**src/rtl/rf_wb_arbiter.sv**
```systemverilog
// Round-robin arbiter sharing the register-file write port between two
// writeback requesters, with a one-cycle staging register and read forwarding.
module rf_wb_arbiter #(
  parameter int DATA_W = 32,
  parameter int ADDR_W = 5
) (
  input  logic              clk,
  input  logic              rst,
  input  logic              wb_stall,
  input  logic              a_valid,
  output logic              a_ready,
  input  logic [ADDR_W-1:0] a_reg,
  input  logic [DATA_W-1:0] a_data,
  input  logic              b_valid,
  output logic              b_ready,
  input  logic [ADDR_W-1:0] b_reg,
  input  logic [DATA_W-1:0] b_data,
  output logic              RegWrite,
  output logic [ADDR_W-1:0] WriteReg,
  output logic [DATA_W-1:0] DataIn,
  input  logic [ADDR_W-1:0] qa_reg,
  output logic              qa_hit,
  output logic [DATA_W-1:0] qa_data,
  input  logic [ADDR_W-1:0] qb_reg,
  output logic              qb_hit,
  output logic [DATA_W-1:0] qb_data
);

  logic              last_b_q, last_b_d;
  logic              we_q, we_d;
  logic [ADDR_W-1:0] wreg_q, wreg_d;
  logic [DATA_W-1:0] data_q, data_d;
  logic              open;
  logic              gnt_a, gnt_b;

  // last_b_q set means B won the previous handshake, so A has priority
  always_comb begin
    open  = ~rst & ~wb_stall;
    gnt_a = open & a_valid & (~b_valid | last_b_q);
    gnt_b = open & b_valid & (~a_valid | ~last_b_q);
  end

  assign a_ready = gnt_a;
  assign b_ready = gnt_b;

  always_comb begin
    last_b_d = last_b_q;
    we_d     = 1'b0;
    wreg_d   = wreg_q;
    data_d   = data_q;
    if (gnt_a) begin
      last_b_d = 1'b0;
      we_d     = (a_reg != '0);
      wreg_d   = a_reg;
      data_d   = a_data;
    end else if (gnt_b) begin
      last_b_d = 1'b1;
      we_d     = (b_reg != '0);
      wreg_d   = b_reg;
      data_d   = b_data;
    end
  end

  always_ff @(posedge clk) begin
    if (rst) begin
      last_b_q <= 1'b1;
      we_q     <= 1'b0;
      wreg_q   <= '0;
      data_q   <= '0;
    end else begin
      last_b_q <= last_b_d;
      we_q     <= we_d;
      wreg_q   <= wreg_d;
      data_q   <= data_d;
    end
  end

  assign RegWrite = we_q;
  assign WriteReg = wreg_q;
  assign DataIn   = data_q;

  // staged write is not yet visible in the register file
  assign qa_hit  = we_q & (wreg_q == qa_reg) & (qa_reg != '0);
  assign qb_hit  = we_q & (wreg_q == qb_reg) & (qb_reg != '0);
  assign qa_data = qa_hit ? data_q : '0;
  assign qb_data = qb_hit ? data_q : '0;

endmodule

```
**config.mk**
```make
export PLATFORM = asap7
export DESIGN_NAME = rf_wb_arbiter
export DESIGN_NICKNAME = d
export VERILOG_FILES = /design/src/rtl/rf_wb_arbiter.sv
export SDC_FILE = /design/constraint.sdc
export NUM_CORES = 1
export LEC_CHECK = 0
export BUFFER_PORTS_ARGS = -buffer_cell BUFx2_ASAP7_75t_R
export CAP_MARGIN = 30
export CORE_MARGIN = 1
export CORE_UTILIZATION = 44
export CORNER = TC
export CTS_BUF_LIST = BUFx2_ASAP7_75t_R
export CTS_CLUSTER_DIAMETER = 50
export DETAILED_ROUTE_END_ITERATION = 8
export PLACE_DENSITY = 0.9
export SLEW_MARGIN = 40
export SYNTH_ARGS = -nofsm -noshare
export SYNTH_HDL_FRONTEND = slang
export SYNTH_SLANG_ARGS = --single-unit
```
**constraint.sdc**
```tcl
# times in ps, capacitances in fF
create_clock -name clk -period 250 [get_ports clk]
set_input_delay 50 -clock clk [delete_from_list [all_inputs] [get_ports clk]]
set_output_delay 50 -clock clk [all_outputs]
set_load 1 [all_outputs]
```
== After elaboration in Yosys (flattened, before gate mapping) ==
Cells that the tools add are included.

* Register bits: 39
* Bits of input ports: 89
* Word-level logic and storage cells: 37

* Eq/ne operators: 2
* Multiplexer cells: 10
* Bitwise logic cells: 16
* Reduce and logical (&&, ||, !) cells: 5

{| class="wikitable"
|+ Operators by type and width
! kind !! count
|-
| 32-bit 2-to-1 mux || 4
|-
| 5-bit nonzero test || 4
|-
| 5-bit equality test || 2
|-
| 5-bit 2-to-1 mux || 2
|-
| 1-bit AND || 9
|-
| 1-bit NOT || 5
|-
| 1-bit 2-to-1 mux || 4
|-
| 1-bit OR || 2
|-
| 2-bit nonzero test || 1
|}

== Longest topological paths before layout ==
Gate-level depths: netlist (run 1).

* Word-level depth: 6
* Gate-level depth with buffers: 6
* Gate-level depth less buffers: 3

== Least setup slack after synthesis (run 1) ==
Ideal clock, no wire load.

* Kind: flip-flop to output port
* Start: register wreg_q[0], in the netlist WriteReg[0]
* End: output port qb_data[10]
* Arrival time: 213.9 ps
* Data required time: 200.0 ps
* Setup slack: -13.9 ps
* Stages on the path, launching flop included: 5
* Buffers on the path: 1
* Cell sequence: DFFHQNx1 -> XOR2x2 -> AND4x2 -> BUFx3 -> AND4x2

* Longest elaborated chain between the ends: 4

{| class="wikitable"
|+ RTL lines
! item !! line !! text
|-
| start, declared || 31 || <nowiki>logic [ADDR_W-1:0] wreg_q, wreg_d;</nowiki>
|-
| start signal, assigned || 73 || <nowiki>wreg_q <= wreg_d;</nowiki>
|-
| 5-bit equality test || 84 || <nowiki>assign qb_hit = we_q & (wreg_q == qb_reg) & (qb_reg != '0);</nowiki>
|-
| 1-bit AND (2 in series) || 84 ||
|-
| 32-bit 2-to-1 mux || 86 || <nowiki>assign qb_data = qb_hit ? data_q : '0;</nowiki>
|-
| end, declared || 26 || <nowiki>output logic [DATA_W-1:0] qb_data</nowiki>
|}

No other way between the ends.

== Worst setup path in the final report (run 1) ==
* Start: register wreg_q[0], in the netlist WriteReg[0]
* End: output port qb_data[16]

Same word-level chain as after synthesis.

==> summary.txt, run 1 <==
OUTCOME
----------------------------------------------------------------------------------
Outcome                                                               complete, but fails checks
Failing checks                                                        negative setup slack

TIMING
----------------------------------------------------------------------------------
Final setup slack of the worst path                                      -94.93 ps
Final max-slew violation count                                                   0
Max_slew headroom                                                           60.35%
Worst-case clock skew                                                     4.211 ps
Slew at the pin with the worst max-slew slack                             126.9 ps
Setup repair after global routing missed its margin                            yes
Upper clock frequency limit                                               2899 MHz
Number of setup violations in the final report                                  66
Endpoints failing hold                                                           0
Final period util                                                           138.0%
Final critical path time including I/O delays and setup                   344.9 ps

GRT
----------------------------------------------------------------------------------
Total global-route track usage                                              10.98%
Total gr overflow                                                                0
Number of global-route vias before repair                                     4766
Global-route wire length before repair                                     2220 um
Maximum number of pins on one net before global-route repair                    39

FINAL LAYOUT
----------------------------------------------------------------------------------
Number of nets in the layout                                                   680
# diodes                                                                         0
Area growth syn-to-layout                                                   35.26%
Finished Core Util                                                          61.35%
Share of final-layout standard cells stronger than drive strength 1         58.45%

YOSYS
----------------------------------------------------------------------------------
Unique masters post-synth                                                       29
Syn_nets                                                                       499
Post-synthesis instance area                                             48.76 um2
Top-area cell type share of the netlist area                                23.33%
Yosys warns                                                                      1
Post-Syn Instances                                                             410
Synth area leader                                                         DFFHQNx1
Synthesized flop and latch total                                                39
Share of synthesized registers carrying an async set or reset                   0%
Synth Flop Type                                                           DFFHQNx1
Most instantiated cells after synthesis                               INVx1, AND4x2, DFFHQNx1, NAND2x1, OA211x2
Post-Synthesis Mean Instance Area                                       0.1189 um2
Most frequent cell after synthesis                                           INVx1
Share of synthesized area occupied by flip-flops and latches                23.33%
Cells taking the most area after synthesis                            DFFHQNx1, AOI221x1, AND4x2

WORST SETUP PATH
----------------------------------------------------------------------------------
Startpoint type of the worst setup path                                  flip-flop
Most frequent cell on the critical path                                     AND4x2
Largest stage delay on the critical path                                     74 ps
Largest fanout on the critical path                                             16
Required time at the endpoint of the critical path                          200 ps
FF-to-FF setup slack                                                         21 ps
Setup crit end kind                                                   primary output
Number of buffers and inverters on the critical path                             2
Top Family by Delay on Critical Path                                  simple AND/OR/NAND/NOR gates
Critical-path cell with the highest stage delay                           DFFHQNx1
Startpoint-to-endpoint class of the critical path                       reg -> out
Worst endpoint data arrival time                                            295 ps
Worst path cell trace                                                 XOR2x2 > AND4x2 > BUFx6f > AND4x2 > BUFx3
Crit. Startpoint                                                       WriteReg[0]
Source of the worst register-to-register timing path                      last_b_q

FLOORPLANNING
----------------------------------------------------------------------------------
Num ports                                                                      195
Die width                                                                 12.53 um
Chip height                                                               12.53 um
Core Box Area                                                            107.5 um2
Effective utilization at floorplan                                          45.36%
DIE AREA                                                                 156.9 um2
Row count                                                                       38

POWER AND IR DROP
----------------------------------------------------------------------------------
Leakage                                                                   63.98 nW
Peak supply drop                                                          3.424 mV
Clk pwr share                                                                18.3%
Total power draw                                                         0.4866 mW
Combinational group share of total power                                     38.6%
Register share of total power                                                43.1%
Internal power component                                                 0.3133 mW
Power per unit of standard cell area                                   7378 nW/um2
Power dissipated by switching net loads                                  0.1732 mW
Switching power share of the total                                          35.61%

CLOCK NETWORK
----------------------------------------------------------------------------------
Clock insertion delay at the later pin of the skew report                    52 ps
Clk slew on worst S/H paths                                                  37 ps
CTS tree                                                                      done
Total of hold buffers inserted after clock tree synthesis                        0
Sinks on the clock net                                                          39
CTS buffer count                                                                 5
Depth of the CTS H-tree                                                          2
Buffer cell driving the clock tree root                                      BUFx2
Number of buffers between clock root and the deepest sink                        2

HOLD PATH
----------------------------------------------------------------------------------
Worst hold path type                                                     in -> reg
Origin of the worst min-delay path                                      b_data[22]

ROUTE
----------------------------------------------------------------------------------
Post-detailed-route wirelength per cell                                   2.213 um
Detailed Route Iter0 Violations                                                 96
Final wirelength                                                           1478 um
Length of the first detailed-routing pass in iterations                          4
Number of DRC violations after detailed routing                                  0
Remaining antenna violation count                                                0
Vias per Instance                                                            7.335
Via count of the routed design                                                4900

PLACEMENT
----------------------------------------------------------------------------------
Port Buffers                                                                   194
Post-detail-place hpwl                                                     1143 um
Global placement routability congestion                                     0.5567

RUN
----------------------------------------------------------------------------------
Max-cap check violation count                                                    0

-- per-stage QoR --
step                area (um2)  std cells  hold slack [ps]  setup slack, ps  setup TNS (ps)
finish                   65.95        668            27.62           -94.93           -5931
global placement         64.21        658            61.13           -25.16           -1518
detailed placement       64.21        658            61.36           -28.02           -1647
floorplan                48.93        410            58.69           -11.40          -566.8
CTS                      65.83        667            27.42           -92.27           -5853
global route             65.95        668            26.80           -101.9           -6446
-- metal layers --
metal	global-route usage, %	up-vias	wire, um
M1	-	1844	-
M2	22.30	2513	469
M3	23.00	433	701
M4	4.193	110	217
M5	3.985	0	90
M6	0	0	0
M7	0	-	0
-- power by group through the flow --
stage               Sequential (mW)  Clock [mW]  Combinational (mW)
floorplan                     0.216           0               0.124
global placement              0.217           0               0.182
detailed placement            0.218           0               0.185
CTS                           0.210      0.0897               0.186
global route                  0.210      0.0951               0.195
finish                        0.210      0.0889               0.188
-- layout make-up --
class                   count  area, um2
repair buffers            226      18.91
clock buffers               7     0.5103
clock inverters             1    0.05832
multi-input cells         241      29.45
flip-flops and latches     39      11.39
inverters                  78      3.412
fillers                   524      41.54
well taps                  76      2.216
-- placed cells by master (no fill, tap or decap) --
cell / synthesis / final
AND4x1: 7 / 7
BUFx2: 36 / 134
AND3x1: 2 / 2
OA211x2: 38 / 38
OR5x1: 2 / 2
BUFx6f: 8 / 17
AO32x1: 1 / 1
OA21x2: 1 / 1
DFFHQNx2: 0 / 1
AND4x2: 59 / 59
OA22x2: 2 / 2
NAND2x2: 1 / 1
AND2x2: 2 / 2
AOI221x1: 37 / 37
NOR2x1: 1 / 1
INVx2: 0 / 1
OR2x2: 2 / 2
BUFx3: 7 / 82
DFFHQNx1: 39 / 38
NAND2x1: 38 / 38
INVx1: 78 / 78
AOI22x1: 1 / 1
AND5x2: 1 / 1
AOI211x1: 1 / 1
OA33x2: 1 / 1
AO21x1: 37 / 37
XNOR2x2: 1 / 1
OAI21x1: 2 / 2
XOR2x1: 1 / 1
XOR2x2: 3 / 3
-- sequential cells by signal, indices dropped and copies added (netlist names) --
register,cells
last_b_q,1
RegWrite,1
WriteReg,5
DataIn,32
-- worst reg2reg max path: stages (launching register included) --
cell,delay (ps)
DFFHQNx1,70
AND2x2,70
OA211x2,57
AOI221x1,16
-- final timing paths --
kind                 endpoint  depth (start not counted)
hold / removal     DataIn[22]                          4
setup reg to reg   DataIn[17]                          3
setup / recovery  qb_data[16]                          5
hold reg to reg     DataIn[5]                          1
-- kinds of logic after synthesis --
kind of cell	after synthesis	synth area share (%)
DFF	39	23.33
and+or+nand+nor	115	25.03
xor gates and xnor gates	5	1.675
AOI/OAI and AO/OA	121	33.70
buffers and inverters	130	16.27
-- what timing repair did --
item | 4_1_cts | 5_1_grt
pin swaps | 25 | 12
gates cloned | 0 | 0
setup buffers | 1 | 1
setup endpoints to repair | 67 | 67
hold endpoints to repair | 0 | 0
gates resized for setup | 66 | 2
Note: power is estimated with default switching activity, not from simulation.
==> run 2: changes to the inputs <==
Settings changed: PLACE_DENSITY 0.9 to 0.81.
==> run 2 against run 1 <==
  * The flow still finishes with violations (negative setup slack)
  * Clock power decreased by 1%
  * Clock skew increased by 0.17 ps
  * Critical path depth up 1
  * Sequential share of layout area is 0.12 points lower
  * Cell count up 1.2%
  * Routed wire length down 2.2%
  * Via count down 0.67%
  * Critical endpoint is now qa_data[22]
  * Highest routed layer unchanged
==> summary.txt, run 2 (synthesis results as in run 1) <==
OUTCOME
------------------------------------------------------------------------------------
Outcome                                                                 complete, but fails checks
Failing checks                                                          negative setup slack

POWER AND IR DROP
------------------------------------------------------------------------------------
Power per unit of standard cell area                                     7315 nW/um2   -0.86%
Leakage                                                                     64.74 nW   +1.2%
Peak supply drop                                                            3.788 mV   +11%
Register share of total power                                                  43.1%   about the same
Internal power component                                                   0.3148 mW   +0.49%
Combinational group share of total power                                       38.8%   +0.2 points
Clk pwr share                                                                  18.1%   -0.2 points
Switching power share of the total                                            35.19%   -0.41 points
Power dissipated by switching net loads                                    0.1710 mW   -1.3%

FINAL LAYOUT
------------------------------------------------------------------------------------
Most common library cell in the layout ignoring fill and taps                  BUFx2
Share of final-layout standard cells stronger than drive strength 1           59.00%   +0.55 points
Area growth syn-to-layout                                                     36.21%
Filler cell count                                                                577   +10%
Number of nets in the layout                                                     688   +1.2%
# diodes                                                                           0   unchanged
Largest register FFs                                                              32   unchanged
Area of the multi-input gates                                              29.45 um2   unchanged
FF/Latch Area                                                              11.39 um2   unchanged
Commonest cells after routing, fill and taps aside                      BUFx2, BUFx3, INVx1

ROUTE
------------------------------------------------------------------------------------
Number of DRC violations after detailed routing                                    0   unchanged
Detailed Route Iter0 Violations                                                  239   +150%
Via count of the routed design                                                  4867   -0.67%
Vias per Instance                                                              7.200   -1.8%
Final wirelength                                                             1445 um   -2.2%
Length of the first detailed-routing pass in iterations                            4   unchanged
Post-detailed-route wirelength per cell                                     2.138 um   -3.4%
Remaining antenna violation count                                                  0   unchanged

CLOCK NETWORK
------------------------------------------------------------------------------------
Buffer cell driving the clock tree root                                        BUFx2
CTS tree                                                                        done
Sinks on the clock net                                                            39   unchanged
Depth of the CTS H-tree                                                            2   unchanged
Number of buffers between clock root and the deepest sink                          2   unchanged
Clk slew on worst S/H paths                                                    36 ps   about the same
Total of hold buffers inserted after clock tree synthesis                          0   unchanged
CTS buffer count                                                                   5   unchanged
Clock insertion delay at the later pin of the skew report                      53 ps   about the same

TIMING
------------------------------------------------------------------------------------
Final critical path time including I/O delays and setup                     349.6 ps   +4.631 ps
Final setup slack of the worst path                                        -99.56 ps   -4.631 ps
Final period util                                                             139.8%   +1.9 points
Setup repair after global routing missed its margin                              yes
Worst-case clock skew                                                       4.379 ps   +0.1677 ps
Upper clock frequency limit                                                 2861 MHz   -1.3%
Endpoints failing hold                                                             0   unchanged
Slew at the pin with the worst max-slew slack                               126.2 ps   -0.6801 ps
Final max-slew violation count                                                     0   unchanged
Max_slew headroom                                                             60.56%   +0.21 points
Min Hold Slack                                                              27.28 ps   -0.3338 ps
Number of setup violations in the final report                                    66   unchanged

WORST SETUP PATH
------------------------------------------------------------------------------------
Worst path cell trace                                                   BUFx3 > AND4x1 > OAI21x1 > BUFx3 > AND4x2 > BUFx3
Depth of the critical timing path with buffers and inverters included              6   +1
Required time at the endpoint of the critical path                            200 ps   about the same
FF-to-FF setup slack                                                           14 ps   -7 ps
Startpoint type of the worst setup path                                    flip-flop
Largest fanout on the critical path                                               10   -6
Critical-path cell with the highest stage delay                             DFFHQNx1
Top Family by Delay on Critical Path                                    buffers and inverters
Startpoint-to-endpoint class of the critical path                         reg -> out
Setup crit end kind                                                     primary output
Largest stage delay on the critical path                                       74 ps   about the same
Worst endpoint data arrival time                                              300 ps   +5 ps
Most frequent cell on the critical path                                        BUFx3
Number of buffers and inverters on the critical path                               3   +1
Logic depth of the worst register-to-register path                                 4   +1

FLOORPLANNING
------------------------------------------------------------------------------------
Core Box Area                                                              107.5 um2   unchanged
Effective utilization at floorplan                                            45.36%   unchanged
Num ports                                                                        195   unchanged
DIE AREA                                                                   156.9 um2   unchanged
Chip height                                                                 12.53 um   unchanged
Row count                                                                         38   unchanged
Die width                                                                   12.53 um   unchanged

GRT
------------------------------------------------------------------------------------
Maximum number of pins on one net before global-route repair                      39   unchanged
Total global-route track usage                                                10.59%   -0.39 points
Number of global-route vias before repair                                       4649   -2.5%
Global-route wire length before repair                                       2138 um   -3.7%
Total gr overflow                                                                  0   unchanged

HOLD PATH
------------------------------------------------------------------------------------
Worst hold path type                                                       in -> reg
WHS Path Cells                                                                     4   unchanged

RUN
------------------------------------------------------------------------------------
Max-cap check violation count                                                      0   unchanged

PLACEMENT
------------------------------------------------------------------------------------
Global placement routability congestion                                       0.5812   +4.4%
Port Buffers                                                                     194   unchanged
Post-detail-place hpwl                                                       1114 um   -2.5%
Dpl ws                                                                     -34.51 ps   -6.492 ps

## run 2: changes by cell type in the layout (fill, tap and decap cells not counted), sizes merged
cell  previous run  this run
BUF            233       241
## run 2: worst paths after layout
kind	startpoint	end
worst max register to register	last_b_q	DataIn[16]
worst min register to register	DataIn[22]	DataIn[22]
worst max-delay path	WriteReg[0]	qa_data[22]
worst min-delay path	b_data[0]	DataIn[0]
## run 2: worst register-to-register path: cells and delay by family (launching register included)
family,cells,stage delay (ps)
simple gates,1,59
flops,1,65
compound gates,2,70
buf+inv,1,25
## run 2: through the flow
| stage | util (%) | std cells | total power, mW | setup TNS (ps) | instance area [um2] |
|---|---|---|---|---|---|
| finish | 61.79 | 676 | 0.4858 | -6279 | 66.41 |
| global route | 61.79 | 676 | 0.5014 | -6807 | 66.41 |
| CTS | 60.84 | 672 | 0.4817 | -6167 | 65.39 |
| detailed placement | 59.33 | 659 | 0.3970 | -1974 | 63.77 |
| global placement | 59.33 | 659 | 0.3940 | -1787 | 63.77 |
| floorplan | - | 410 | 0.3400 | -566.8 | 48.93 |
## run 2: repair_timing
item,4_1_cts,5_1_grt
resized for setup,38,42
pin swaps,8,32
setup buffers,5,1
gates cloned,0,3
endpoints found under the setup margin,67,68
## run 2: final cells by class
type	count	share of cell area (%)
well taps	76	3.337
repair buffers	234	29.18
clock buffers	7	0.7684
clock inverters	1	0.08782
multi-input cells	241	44.35
flip-flops and latches	39	17.15
inverters	78	5.137
## run 2: power by group through the flow
stage	Clock, mW	Sequential [mW]	Combinational (mW)
2_1_floorplan	0	0.216	0.124
3_3_place_gp	0	0.217	0.177
3_5_place_dp	0	0.217	0.180
4_1_cts	0.0888	0.209	0.184
5_1_grt	0.0944	0.210	0.197
6_report	0.0880	0.209	0.189
## run 2: routing by layer
| metal | part of all wire [%] | GRT usage (%) | up-vias | wire length, um |
|---|---|---|---|---|
| M7 | 0 | 0 | - | 0 |
| M6 | 0 | 0 | 0 | 0 |
| M5 | 6.4 | 3.796 | 0 | 92 |
| M4 | 14 | 4.089 | 106 | 204 |
| M3 | 46 | 21.36 | 393 | 668 |
| M2 | 33 | 22.53 | 2508 | 479 |
| M1 | - | - | 1860 | - |
==> run 3: changes to the inputs <==
Settings changed: REMOVE_ABC_BUFFERS from default to 1.
==> run 3 against run 2 <==
  * Largest power group unchanged
  * Cell count decreased by 0.30%
  * Utilization shrank 0.054 points
  * Clock power shrank 7.8%
  * Worst setup slack better by 4.5 ps
  * Routed wire length up 3.7%
  * Combinational power barely moved
  * Sequential power is essentially flat
  * The flow still finishes with violations (negative setup slack)
  * Fmax grew 1.3%
==> summary.txt, run 3 (synthesis results as in run 1) <==
GRT
----------------------------------------------------------------------------------
Number of global-route vias before repair                                     4846   +4.2%
Global-route wire length before repair                                     2281 um   +6.7%
Total gr overflow                                                                0   unchanged
Maximum number of pins on one net before global-route repair                    39   unchanged
Total global-route track usage                                              11.27%   +0.68 points

ROUTE
----------------------------------------------------------------------------------
Post-detailed-route wirelength per cell                                   2.224 um   +4.0%
Final wirelength                                                           1499 um   +3.7%
Vias per Instance                                                            7.355   +2.2%
Via count of the routed design                                                4957   +1.8%
Remaining antenna violation count                                                0   unchanged
Length of the first detailed-routing pass in iterations                          6   +2
Number of DRC violations after detailed routing                                  0   unchanged
Detailed Route Iter0 Violations                                                 94   -61%

TIMING
----------------------------------------------------------------------------------
Setup repair after global routing missed its margin                            yes
Final period util                                                           138.0%   -1.8 points
Final setup slack of the worst path                                      -95.10 ps   +4.458 ps
Min Hold Slack                                                            29.70 ps   +2.414 ps
Endpoints failing hold                                                           0   unchanged
Final critical path time including I/O delays and setup                   345.1 ps   -4.458 ps
Final max-slew violation count                                                   0   unchanged
Worst-case clock skew                                                     4.316 ps   -0.06264 ps
Slew at the pin with the worst max-slew slack                             144.9 ps   +18.69 ps
Max_slew headroom                                                           54.72%   -5.8 points
Upper clock frequency limit                                               2898 MHz   +1.3%
Number of setup violations in the final report                                  66   unchanged

POWER AND IR DROP
----------------------------------------------------------------------------------
Leakage                                                                   64.14 nW   -0.92%
Power per unit of standard cell area                                   7263 nW/um2   -0.72%
Peak supply drop                                                          2.933 mV   -23%

WORST SETUP PATH
----------------------------------------------------------------------------------
Startpoint type of the worst setup path                                  flip-flop
Largest stage delay on the critical path                                     77 ps   +3 ps
Source of the worst register-to-register timing path                      last_b_q
Setup crit end kind                                                   primary output
Worst endpoint data arrival time                                            295 ps   -4 ps
Largest fanout on the critical path                                             18   +8
FF-to-FF setup slack                                                         15 ps   about the same
Critical-path cell with the highest stage delay                           DFFHQNx1
Logic depth of the worst register-to-register path                               3   -1
Critical R2R Capture                                                     DataIn[7]
Worst path cell trace                                                 XOR2x1 > AND5x2 > BUFx6f > AND4x2 > BUFx2
Top Family by Delay on Critical Path                                  simple AND/OR/NAND/NOR gates
Required time at the endpoint of the critical path                          200 ps   about the same
Number of buffers and inverters on the critical path                             2   -1
Startpoint-to-endpoint class of the critical path                       reg -> out

FINAL LAYOUT
----------------------------------------------------------------------------------
Number of nets in the layout                                                   688   unchanged
Final standard cell area without fillers                                 66.35 um2   about the same
FF/Latch Area                                                            11.37 um2   -0.13%
# diodes                                                                         0   unchanged
Finished Core Util                                                          61.73%   about the same
Commonest cells after routing, fill and taps aside                    BUFx2, INVx1, BUFx3
Filler cell count                                                              557   -3.5%
Area growth syn-to-layout                                                   36.09%   about the same
Largest register FFs                                                            32   unchanged
Most common library cell in the layout ignoring fill and taps                BUFx2
Area of the multi-input gates                                            29.45 um2   unchanged
Share of final-layout standard cells stronger than drive strength 1         58.86%   -0.14 points

HOLD PATH
----------------------------------------------------------------------------------
WHS Path Cells                                                                   4   unchanged
Worst hold path type                                                     in -> reg
Origin of the worst min-delay path                                      b_data[15]
Endpoint of the worst hold-timing path                                  DataIn[15]

RUN
----------------------------------------------------------------------------------
Max-cap check violation count                                                    0   unchanged

OUTCOME
----------------------------------------------------------------------------------
Failing checks                                                        negative setup slack
Outcome                                                               complete, but fails checks

FLOORPLANNING
----------------------------------------------------------------------------------
Core Box Area                                                            107.5 um2   unchanged
Row count                                                                       38   unchanged
Num ports                                                                      195   unchanged
Chip height                                                               12.53 um   unchanged
Effective utilization at floorplan                                          45.36%   unchanged
DIE AREA                                                                 156.9 um2   unchanged
Die width                                                                 12.53 um   unchanged

CLOCK NETWORK
----------------------------------------------------------------------------------
CTS tree                                                                      done
Clk slew on worst S/H paths                                                  33 ps   -3 ps
CTS buffer count                                                                 5   unchanged
Buffer cell driving the clock tree root                                      BUFx2
Number of buffers between clock root and the deepest sink                        2   unchanged
Sinks on the clock net                                                          39   unchanged
Clock insertion delay at the later pin of the skew report                    52 ps   about the same
Total of hold buffers inserted after clock tree synthesis                        0   unchanged
Depth of the CTS H-tree                                                          2   unchanged

PLACEMENT
----------------------------------------------------------------------------------
Post-detail-place hpwl                                                     1113 um   -0.14%
Port Buffers                                                                   194   unchanged
Global placement routability congestion                                     0.5545   -4.6%
Post-placement cell area                                                 64.50 um2   +1.1%

run 3: cell types whose count changed in the layout (fill, tap and decap cells not counted):
cell	previous run	this run
BUFx2	134	148
BUFx3	94	74
BUFx6f	13	18
DFFHQNx1	38	39
DFFHQNx2	1	0
INVx1	78	77
run 3: how the worst max path moves through the flow:
stage,start,endpoint,slack (ps),depth (start not counted)
finish,WriteReg[2],qa_data[26],-95,5
detailed placement,WriteReg[0],qb_data[30],-30,5
CTS,WriteReg[2],qa_data[4],-92,5
global placement,WriteReg[0],qb_data[26],-26,5
floorplan,last_b_q,a_ready,-62,2
global route,WriteReg[2],qa_data[25],-103,5
run 3: per-stage QoR:
step | instances | setup TNS [ps] | total power [mW] | setup WS (ps)
4_1_cts | 671 | -5755 | 0.4805 | -91.71
3_5_place_dp | 662 | -1785 | 0.4036 | -30.29
2_1_floorplan | 358 | -4117 | 0.3105 | -62.40
5_1_grt | 674 | -6580 | 0.4975 | -102.9
3_3_place_gp | 662 | -1567 | 0.4000 | -26.34
6_report | 674 | -5954 | 0.4819 | -95.10
run 3: power breakdown:
part | leakage [nW] | switching (mW) | internal (mW) | total, mW
combinational | 55.0 | 0.104 | 0.0875 | 0.192
clock | 0.409 | 0.0566 | 0.0245 | 0.0811
sequential | 8.76 | 0.00995 | 0.199 | 0.209
run 3: timing repair:
| action | in CTS | in global routing |
|---|---|---|
| endpoints found under the setup margin | 67 | 67 |
| cloned | 1 | 1 |
| gates resized for setup | 55 | 4 |
| pin swaps | 38 | 10 |
| endpoints found under the hold margin | 0 | 0 |
| setup buffers | 2 | 2 |
run 3: worst reg2reg max path: stages, from the launching register on:
cell	delay [ps]
DFFHQNx1	67
AND2x2	59
OA211x2	75
AOI221x1	18
run 3: final cells by class:
class	instances	area share, %
clock buffer	6	0.6592
inverter	78	5.164
multi-input combinational	241	44.39
sequential	39	17.14
tap	76	3.340
timing repair buffer	234	29.31
run 3: routing by layer:
metal	GRT usage (%)	wire, um	up-vias
M7	0	0	-
M6	0	0	0
M5	5.143	123	0
M4	4.219	214	109
M3	21.82	675	447
M2	24.16	485	2542
M1	-	-	1859
